## src/rtl/neuron_dispatch.sv

```systemverilog
// Job sequencer for one CORDIC neuron. Operand jobs are queued in a FIFO and
// launched one at a time. The completion result, or a timeout error, is
// returned on a valid/ready output.
module neuron_dispatch #(
    parameter int unsigned WIDTH   = 15,
    parameter int unsigned DEPTH   = 4,
    parameter int unsigned TIMEOUT = 255
) (
    input  logic                       clk,
    input  logic                       ext_reset,
    input  logic                       in_valid,
    output logic                       in_ready,
    input  logic [WIDTH:0]             in_x,
    input  logic [WIDTH:0]             in_y,
    input  logic [WIDTH:0]             in_z,
    input  logic [1:0]                 in_sel,
    output logic [WIDTH:0]             neu_x,
    output logic [WIDTH:0]             neu_y,
    output logic [WIDTH:0]             neu_z,
    output logic [1:0]                 neu_sel,
    output logic                       neu_start,
    input  logic                       neu_complete,
    input  logic [WIDTH:0]             neu_result,
    output logic                       out_valid,
    input  logic                       out_ready,
    output logic [WIDTH:0]             out_data,
    output logic [1:0]                 out_sel,
    output logic                       out_err,
    output logic                       busy,
    output logic [$clog2(DEPTH+1)-1:0] count
);

    localparam int unsigned W1 = WIDTH + 1;
    localparam int unsigned CW = $clog2(DEPTH + 1);
    localparam int unsigned AW = $clog2(DEPTH);
    localparam int unsigned TW = $clog2(TIMEOUT + 1);
    localparam int unsigned EW = 3 * W1 + 2;

    typedef enum logic [1:0] {
        StIdle,
        StLaunch,
        StWait,
        StDone
    } state_e;

    state_e         r_state;
    state_e         w_state_nxt;

    logic [EW-1:0]  r_mem [DEPTH];
    logic [AW-1:0]  r_wptr;
    logic [AW-1:0]  r_rptr;
    logic [CW-1:0]  r_count;
    logic [CW-1:0]  w_count_nxt;
    logic           r_in_ready;
    logic [EW-1:0]  w_head;
    logic           w_push;
    logic           w_pop;

    logic [TW-1:0]  r_timer;
    logic           w_capture;
    logic           w_timeout;

    logic [WIDTH:0] r_neu_x;
    logic [WIDTH:0] r_neu_y;
    logic [WIDTH:0] r_neu_z;
    logic [1:0]     r_neu_sel;
    logic [WIDTH:0] r_out_data;
    logic [1:0]     r_out_sel;
    logic           r_out_err;

    assign w_push = in_valid & r_in_ready;
    assign w_pop  = (r_state == StIdle) && (r_count != '0);
    assign w_head = r_mem[r_rptr];

    // FIFO occupancy after this edge; push and pop together cancel out
    always_comb begin
        w_count_nxt = r_count;
        if (w_push && !w_pop) begin
            w_count_nxt = r_count + 1'b1;
        end else if (!w_push && w_pop) begin
            w_count_nxt = r_count - 1'b1;
        end
    end

    // FIFO storage; no reset needed because the pointers decide what is live
    always_ff @(posedge clk) begin
        if (w_push) begin
            r_mem[r_wptr] <= {in_x, in_y, in_z, in_sel};
        end
    end

    // FIFO pointers, count and registered in_ready (held low during reset)
    always_ff @(posedge clk or negedge ext_reset) begin
        if (!ext_reset) begin
            r_wptr     <= '0;
            r_rptr     <= '0;
            r_count    <= '0;
            r_in_ready <= 1'b0;
        end else begin
            if (w_push) r_wptr <= r_wptr + 1'b1;
            if (w_pop)  r_rptr <= r_rptr + 1'b1;
            r_count    <= w_count_nxt;
            r_in_ready <= (w_count_nxt < CW'(DEPTH));
        end
    end

    // Next-state logic; timer value 0 marks the first WAIT cycle (stale guard)
    always_comb begin
        w_state_nxt = r_state;
        w_capture   = 1'b0;
        w_timeout   = 1'b0;
        unique case (r_state)
            StIdle: begin
                if (r_count != '0) w_state_nxt = StLaunch;
            end
            StLaunch: begin
                w_state_nxt = StWait;
            end
            StWait: begin
                if ((r_timer != '0) && neu_complete) begin
                    w_capture   = 1'b1;
                    w_state_nxt = StDone;
                end else if (r_timer == TW'(TIMEOUT - 1)) begin
                    w_timeout   = 1'b1;
                    w_state_nxt = StDone;
                end
            end
            StDone: begin
                if (out_ready) w_state_nxt = StIdle;
            end
            default: begin
                w_state_nxt = StIdle;
            end
        endcase
    end

    // State register and WAIT timer (cleared in LAUNCH so it is 0 on WAIT entry)
    always_ff @(posedge clk or negedge ext_reset) begin
        if (!ext_reset) begin
            r_state <= StIdle;
            r_timer <= '0;
        end else begin
            r_state <= w_state_nxt;
            if (r_state == StLaunch) begin
                r_timer <= '0;
            end else if (r_state == StWait) begin
                r_timer <= r_timer + 1'b1;
            end
        end
    end

    // Operand registers, loaded on pop and held through LAUNCH and WAIT
    always_ff @(posedge clk or negedge ext_reset) begin
        if (!ext_reset) begin
            r_neu_x   <= '0;
            r_neu_y   <= '0;
            r_neu_z   <= '0;
            r_neu_sel <= '0;
        end else if (w_pop) begin
            r_neu_x   <= w_head[3*W1+1 -: W1];
            r_neu_y   <= w_head[2*W1+1 -: W1];
            r_neu_z   <= w_head[W1+1 -: W1];
            r_neu_sel <= w_head[1:0];
        end
    end

    // Result capture on completion or timeout; held while DONE waits
    always_ff @(posedge clk or negedge ext_reset) begin
        if (!ext_reset) begin
            r_out_data <= '0;
            r_out_sel  <= '0;
            r_out_err  <= 1'b0;
        end else if (w_capture) begin
            r_out_data <= neu_result;
            r_out_sel  <= r_neu_sel;
            r_out_err  <= 1'b0;
        end else if (w_timeout) begin
            r_out_data <= '0;
            r_out_sel  <= r_neu_sel;
            r_out_err  <= 1'b1;
        end
    end

    assign in_ready  = r_in_ready;
    assign neu_x     = r_neu_x;
    assign neu_y     = r_neu_y;
    assign neu_z     = r_neu_z;
    assign neu_sel   = r_neu_sel;
    assign neu_start = (r_state == StLaunch);
    assign out_valid = (r_state == StDone);
    assign out_data  = r_out_data;
    assign out_sel   = r_out_sel;
    assign out_err   = r_out_err;
    assign busy      = (r_state != StIdle) || (r_count != '0);
    assign count     = r_count;

endmodule

```

## config.mk

```make
export PLATFORM = asap7
export DESIGN_NAME = neuron_dispatch
export DESIGN_NICKNAME = d
export VERILOG_FILES = /design/src/rtl/neuron_dispatch.sv
export SDC_FILE = /design/constraint.sdc
export NUM_CORES = 1
export LEC_CHECK = 0
export BUFFER_PORTS_ARGS = -buffer_cell BUFx2_ASAP7_75t_R
export CORE_ASPECT_RATIO = 1.1
export CORE_MARGIN = 2
export CORE_UTILIZATION = 29
export CORNER = TC
export DETAILED_ROUTE_END_ITERATION = 10
export GPL_ROUTABILITY_DRIVEN = 0
export SYNTH_ARGS = -nofsm -noshare
export SYNTH_HDL_FRONTEND = slang
export SYNTH_SLANG_ARGS = --single-unit
```

## constraint.sdc

```tcl
# times in ps, capacitances in fF
create_clock -name clk -period 430 [get_ports clk]
set_clock_uncertainty 20 [all_clocks]
set_input_delay 86 -clock clk [delete_from_list [all_inputs] [get_ports clk]]
set_output_delay 86 -clock clk [all_outputs]
set_load 5 [all_outputs]
```

Word-level counts from Yosys, hierarchy flattened:

Memory sizes are Yosys's and may differ from the RTL's. A register that Yosys moved wholly into a read port is not among the register bits.
Cells that the tools add are included.

* flip-flop bits (word level): 37
* logic and storage cells: 61
* output and inout port bits: 76
* memories kept: 1
* RAM bits: 200

Memories
* r_mem: depth 4, width 50, rd ports 1, clocked after memory_dff 1, write ports 1, line 49 `logic [EW-1:0] r_mem [DEPTH];`

* order comparisons: 1
* equality and inequality tests: 7
* multiplexer cells: 22
* bitwise operators: 1
* reductions and logical operators: 15
* add/sub/neg operators: 5

Operator list (count)
* 16-bit two-way mux: 2
* 8-bit two-way mux: 2
* 2-bit two-way mux: 6
* 1-bit two-way mux: 9
* 8-bit by 1-bit adder with 8-bit output, second input constant: 1
* 8-bit equality test, second input constant: 1
* 2-bit case mux with 4 select lines: 1
* 8-bit nonzero test: 1
* 3-bit two-way mux: 2
* 2-bit nonzero test: 3
* 2-bit by 1-bit adder with 2-bit output, second input constant: 2
* 2-bit equality test, second input constant: 2
* 1-bit logical AND: 4
* 2-bit by 1-bit inequality test with 1-bit output, second input constant: 2
* 3-bit by 1-bit adder with 3-bit output, second input constant: 1
* 1-bit logical NOT: 3
* 3-bit less-than comparator, second input constant: 1
* 3-bit inequality test, second input constant: 1
* 3-bit AND reduction: 1
* 3-bit nonzero test: 1
* 3-bit by 1-bit subtractor with 3-bit output, second input constant: 1
* 2-bit by 1-bit equality test with 1-bit output, second input constant: 1
* 2-bit logical NOT: 1
* 1-bit bitwise AND: 1
* 1-bit logical OR: 1

Logic depth before layout (Yosys ltp):

Gate-level depths: netlist (run 1).

* depth in word-level cells: 6
* mapped depth: 7
* gate-level depth less buffers: 5

Least setup slack after synthesis (run 1):

OpenSTA, ideal clock, no wires.

* kind: register -> register
* start point: register r_state[0]
* end point: register r_out_data[10] (netlist: out_data[10])
* cell stages (with the launch flop): 7
* buffers on the path: 1
* clock period less this slack: 304.8 ps
* setup slack: 125.2 ps
* arrival time: 276.3 ps
* library setup time: 8.5 ps
* path through: DFFASRHQNx1 INVx3 OR4x1 OR5x1 AND2x4 BUFx6f AO22x2

* word-level cells in the longest chain between the ends: 3
* elaborated cells on any way between the ends: 5
* those cells by class: 1 x eq/ne; 3 x mux; 1 x reduce/logical

Ends and longest elaborated chain
* start: declaration: line 46 `state_e r_state;`
* start signal: assignment: line 140 `r_state <= StIdle;`
* start signal: assignment: line 143 `r_state <= w_state_nxt;`
* 2-bit equality test (*): line 112 `unique case (r_state)`
* 1-bit two-way mux: line 112
* 16-bit two-way mux / 2-bit nonzero test (equally long branches)
* end signal: assignment: line 174 `r_out_data <= neu_result;`
* end: declaration: line 67 `logic [WIDTH:0] r_out_data;`

Mark *: on every way between the ends. The rest lies on a longest branch, timed or not.
A chain may end at the register's enable or synchronous reset.

Worst setup path in the final report (run 1):

* start point: register r_state[0]
* end point: output port neu_start

* word-level cells in the longest chain between the ends: 1

Ends and longest elaborated chain
* 2-bit by 1-bit equality test with 1-bit output: line 189 `assign neu_start = (r_state == StLaunch);`
* end: declaration: line 21 `output logic neu_start,`

Every way passes these cells.

==> impl_metrics.json, run 1 <==
{
  "dieArea_um2": 839,
  "rsz0062_at_grt": "no",
  "nFillCells": 2799,
  "path_clk_slew_ps": 18,
  "ir_drop_v": 0.00564,
  "dp_cells": 1675,
  "grt_max_degree": 79,
  "cts_buffers": 17,
  "critPathMaxFanout": 14,
  "synth-seq-cells": 287,
  "p_leak_nw": 151,
  "synth-async-reset-ratio": 0.303,
  "synth.top_cell.area_share": 0.323,
  "die_h_um": 30.2,
  "ios": 147,
  "synth_top_area_cell": "DFFHQNx1",
  "postSynthCellCount": 1319,
  "cts_sinks": 287,
  "critPathKind": "register to output port",
  "finalCritPeriodShare": 0.875,
  "insertedDiodeCount": 0,
  "drt-m2-wl_um": 1730,
  "clk-insertion-delay-late_ps": 88,
  "grt_pass1_wl_um": 6080,
  "dr_wl_m3_um": 1830,
  "ys_types": 31,
  "hpwl_um": 2590,
  "slew_headroom": 0.435,
  "layout.nets": 1631,
  "track_usage": 0.0563,
  "synthesis.area_um2": 181,
  "overflow": 0,
  "htree_num_levels": 1,
  "hold_path_class": "input port to register",
  "setup_viol": 0,
  "synth_commonest_cells": "AO21x1 (223), NOR2x1 (206), DFFHQNx1 (200)",
  "finalNonFillerCells": 1763,
  "via_count": 12100,
  "routedWlPerCell_um": 2.29,
  "die_x_um": 27.8,
  "core_um2": 614,
  "worstMarginPinSlew_ps": 181,
  "io_buffers": 146,
  "hold_viol": 0,
  "setup_tns_ps": 0,
  "r2r_slack_ps": 92,
  "finalMaxSlewViolations": 0,
  "synth.avg_cell_area_um2": 0.137,
  "ant_nets": 0,
  "cts_setup_buffers": 0,
  "max_freq_mhz": 2660,
  "ys_top_cells_by_area": "DFFHQNx1 (32%), DFFASRHQNx1 (18%), AO21x1 (11%), NOR2x1 (10%), NAND2x1 (4.6%)",
  "synth_flop_cell": "DFFHQNx1",
  "grt_pass1_vias": 10800,
  "cts_tree": "built",
  "wl_m4_um": 353,
  "fp-row-count": 96,
  "yosysWarnings": 1,
  "cts.root.buffer_cell": "BUFx8",
  "initial_utilization": 0.294,
  "postLayoutCoreUtil": 0.338,
  "critPathLaunchType": "register",
  "clockBufferDepth": 3,
  "drive_above_1_share": 0.250,
  "arrival_ps": 270,
  "power_mw": 4.28,
  "yosysMostFrequentCell": "AO21x1",
  "area_delta_synth_final_pct": 15.0,
  "cp-end-kind": "output port",
  "power_density_nw_per_um2": 20600,
  "wl_um": 4040,
  "cap_violations": 0,
  "dr.pass1.iters": 4,
  "vias_per_cell": 6.84,
  "drtIter0Drc": 281,
  "status": "finished clean",
  "worst-endpoint-required_ps": 324,
  "drc_errors": 0,
  "fin_crit_ps": 376,
  "ys_seq_area_frac": 0.506
}
[cells by family (layout without fill, tap and decap cells)]
group,after synthesis,in the layout,synth area share
DFF,287,287,0.506
other,1,87,0.000242
xor gates and xnor gates,7,7,0.00622
AOI/OAI and AO/OA,376,376,0.211
and+or+nand+nor,419,419,0.207
buffers and inverters,229,395,0.0708
[path summary, 6_finish.rpt]
check                                start            to  cells after the start
worst max-delay path            r_state[0]     neu_start                      5
worst min register to register     out_err       out_err                      1
worst max register to register  r_state[1]     neu_y[10]                      7
worst min-delay path               in_z[7]   r_mem[2][9]                      2
min in group asynchronous        ext_reset  out_data[10]                      2
max in group asynchronous        ext_reset      neu_x[3]                      3
[per-layer routing]
metal / up-vias / global-route usage / share of wire
M1: 4738 / - / -
M4: 88 / 0.0174 / 0.087
M7: - / 0 / 0
M5: 2 / 0.0115 / 0.030
M3: 580 / 0.108 / 0.45
M2: 6647 / 0.138 / 0.43
M6: 0 / 0 / 0
[flip-flops by register name, summed over array words and instances (netlist names)]
name and count:
out_err 1, neu_y 16, neu_sel 2, r_timer 8, out_sel 2, neu_z 16
r_state 2, neu_x 16, count 3, r_wptr 2, r_rptr 2, r_mem 200
out_data 16, in_ready 1
[critical path: stages (launching register included)]
cell         delay [ps]
DFFASRHQNx1          63
BUFx3                37
INVx3                18
NAND2x1              21
INVx1                11
BUFx2                28
[report_power, final]
group          switching (mW)  internal (mW)  total (mW)
logic                    1.00          0.906        1.91
registers               0.270           1.49        1.76
clock network           0.286          0.322       0.608
total                    1.56           2.72        4.28
[through the flow]
stage | setup slack, ps | instance area (um^2) | hold slack, ps
3_5_place_dp | 104 | 197 | 40.6
5_1_grt | 40.8 | 208 | 0.818
3_3_place_gp | 105 | 197 | 40.8
6_report | 53.9 | 208 | 3.61
4_1_cts | 48.1 | 207 | 0.0464
2_1_floorplan | 125 | 184 | 36.4
[placed cells by master (no fill, tap or decap), types with 4 or more instances in the layout]
cell type / n
AND2x2: 36
AND3x1: 9
AND4x1: 27
AO21x1: 223
AO221x1: 21
AO22x1: 6
AO22x2: 10
AOI21x1: 28
BUFx16f: 14
BUFx2: 208
BUFx3: 14
BUFx6f: 10
DFFASRHQNx1: 87
DFFHQNx1: 200
INVx1: 135
INVx3: 4
NAND2x1: 94
NOR2x1: 206
OA211x2: 50
OA21x2: 26
OAI21x1: 8
OR3x1: 35
OR4x1: 4
TIEHIx1: 87
XNOR2x2: 7
[repair_timing]
action / 4_1_cts / 5_1_grt
hold endpoints to repair: 151 / 17
hold buffers: 50 / 8
gates resized for setup: 0 / 0
[area by class of cell]
class | count | area, um^2 | share of cell area
clock inverters | 5 | 0.510 | 0.00246
clock buffers | 25 | 6.46 | 0.0311
multi-input cells | 802 | 76.5 | 0.368
inverters | 138 | 6.11 | 0.0294
flip-flops and latches | 287 | 91.3 | 0.440
well taps | 192 | 5.60 | 0.0270
tie cells | 87 | 3.81 | 0.0183
repair buffers | 227 | 17.5 | 0.0842
(Power assumes the default switching activity.)
==> run 2: changes to the inputs <==
--- a/config.mk
+++ b/config.mk
@@ -5,12 +5,12 @@
 export SDC_FILE = /design/constraint.sdc
 export NUM_CORES = 1
 export LEC_CHECK = 0
-export BUFFER_PORTS_ARGS = -buffer_cell BUFx2_ASAP7_75t_R
 export CORE_ASPECT_RATIO = 1.1
 export CORE_MARGIN = 2
 export CORE_UTILIZATION = 29
 export CORNER = TC
 export DETAILED_ROUTE_END_ITERATION = 10
+export DONT_BUFFER_PORTS = 1
 export GPL_ROUTABILITY_DRIVEN = 0
 export SYNTH_ARGS = -nofsm -noshare
 export SYNTH_HDL_FRONTEND = slang
==> run 2 against run 1 <==
  * Sequential share of layout area grew 0.88 points
  * Die area is the same
  * Wire length grew 0.35%
  * Global-route usage grew 0.070 points
  * Clock power grew 4.4%
  * First-iteration DRC count grew 9.6%
  * Register-to-register slack lost 10 ps
  * Critical path depth shrank 2
==> impl_metrics.json, run 2 (synthesis gave the netlist of run 1 again) <==
{
  "status": "finished clean",
  "p_sw_mw": 1.56,
  "die_h_um": 30.2,
  "cts_setup_buffers": 0,
  "arrival_ps": 267,
  "clk-insertion-delay-late_ps": 89,
  "dr.pass1.iters": 4,
  "largest_reg_flops": 200,
  "routedWlPerCell_um": 2.39,
  "insertedDiodeCount": 0,
  "core_um2": 614,
  "nFillCells": 2682,
  "cts_sinks": 287,
  "clockBufferDepth": 3,
  "wl_um": 4050,
  "drive_above_1_share": 0.217,
  "layout.nets": 1563,
  "crit_slowest_cell": "DFFASRHQNx1",
  "fp-row-count": 96,
  "setup_tns_ps": 0,
  "postCtsHoldBufs": 125,
  "cts_tree": "built",
  "layout_common_cells": "AO21x1 (223), NOR2x1 (206), DFFHQNx1 (200)",
  "max_freq_mhz": 2680,
  "critPathLaunchType": "register",
  "htree_num_levels": 1,
  "top_register": "r_mem",
  "r2r_slack_ps": 82,
  "dp_slack_ps": 107,
  "pwr-share-comb": 0.437,
  "drc_errors": 0,
  "regToRegEndpoint": "out_data[12]",
  "reg2reg_depth": 5,
  "path_clk_slew_ps": 17,
  "ios": 147,
  "overflow": 0,
  "via_count": 11800,
  "cap_violations": 0,
  "path_cells": "BUFx3 > AND3x1 > INVx1",
  "drtIter0Drc": 308,
  "setup_viol": 0,
  "internal-power_mw": 2.71,
  "worst-endpoint-required_ps": 324,
  "rsz0062_at_grt": "no",
  "slew_headroom": 0.426,
  "grt_pass1_wl_um": 6140,
  "worstMarginPinSlew_ps": 184,
  "p_leak_nw": 147,
  "ant_nets": 0,
  "grt_pass1_vias": 10900,
  "power_density_nw_per_um2": 21000,
  "wl_m4_um": 364,
  "finalMaxSlewViolations": 0,
  "area_delta_synth_final_pct": 12.8,
  "finalNonFillerCells": 1696,
  "cpPeakStageDelay_ps": 77,
  "cp-end-kind": "output port",
  "holdPathStages": 2,
  "initial_utilization": 0.294,
  "hold_path_end": "r_mem[1][47]",
  "die_x_um": 27.8,
  "fin_ws_ps": 57.2,
  "hold_path_class": "input port to register",
  "grt_max_degree": 102,
  "dr_wl_m3_um": 1900,
  "io_buffers": 0,
  "critPathKind": "register to output port",
  "cts.root.buffer_cell": "BUFx8",
  "track_usage": 0.0570,
  "finalCritPeriodShare": 0.867,
  "p_seq_frac": 0.414,
  "dp_cells": 1525,
  "dieArea_um2": 839,
  "clkPwrFrac": 0.149,
  "fin_crit_ps": 373,
  "vias_per_cell": 6.95,
  "r2r-start": "r_state[1]",
  "cts_buffers": 18,
  "hold_viol": 0,
  "critPathMaxFanout": 12,
  "p_sw_frac": 0.366,
  "drt-m2-wl_um": 1690,
  "hp-start": "in_x[13]",
  "final_common_cell": "AO21x1",
  "hpwl_um": 2510,
  "ir_drop_v": 0.00565
}
-- run 2: cell types whose count changed in the layout (fill, tap and decap cells not counted) --
cell,delta
CKINVDCx5p33,+1
BUFx10,+2
INVx8,-1
BUFx3,-8
BUFx5,+1
BUFx4f,+1
BUFx8,+1
BUFx16f,+2
BUFx6f,+2
INVx5,+1
BUFx24,-1
BUFx2,-68
-- run 2: power groups by stage --
stage | logic (mW) | clock network (mW) | registers (mW)
6_report | 1.87 | 0.635 | 1.77
5_1_grt | 1.98 | 0.669 | 1.79
4_1_cts | 1.88 | 0.646 | 1.77
3_5_place_dp | 1.79 | 0 | 1.79
3_3_place_gp | 1.77 | 0 | 1.79
2_1_floorplan | 1.63 | 0 | 1.77
-- run 2: worst max-delay path: cells and delay by family (launching register included) --
| family | cells | cell delay (ps) |
|---|---|---|
| buffers and inverters | 2 | 66 |
| DFF | 1 | 77 |
| and+or+nand+nor | 1 | 33 |
-- run 2: stage by stage --
step                utilization  total power, mW  hold slack, ps  instance area [um^2]
finish                    0.331             4.27            2.27                   204
global route              0.331             4.44           0.399                   204
CTS                       0.330             4.30          0.0171                   203
detailed placement        0.302             3.58            40.8                   186
global placement          0.302             3.56            40.2                   186
floorplan                     -             3.40            36.4                   184
-- run 2: cell type report --
cell class / instances / area (um^2) / area share
clock buffer: 26 / 6.88 / 0.0338
clock inverter: 6 / 0.787 / 0.00387
inverter: 138 / 6.11 / 0.0300
multi-input combinational: 802 / 76.5 / 0.375
sequential: 287 / 91.3 / 0.448
tap: 192 / 5.60 / 0.0275
tie: 87 / 3.81 / 0.0187
timing repair buffer: 158 / 12.7 / 0.0624
-- run 2: routing by layer --
metal | up-vias | GRT usage | share of wire
M1 | 4603 | - | -
M2 | 6543 | 0.133 | 0.42
M3 | 551 | 0.115 | 0.47
M4 | 85 | 0.0204 | 0.090
M5 | 0 | 0.00919 | 0.024
M6 | 0 | 0 | 0
M7 | - | 0 | 0
-- run 2: worst max path at each step --
stage	from	endpoint	slack, ps	cells after the start
floorplan	r_state[0]	out_data[10]	125	6
global placement	r_state[1]	out_data[12]	117	5
detailed placement	r_state[1]	out_data[4]	107	4
CTS	r_state[0]	busy	52	3
global route	r_state[0]	busy	45	3
finish	r_state[0]	busy	57	3
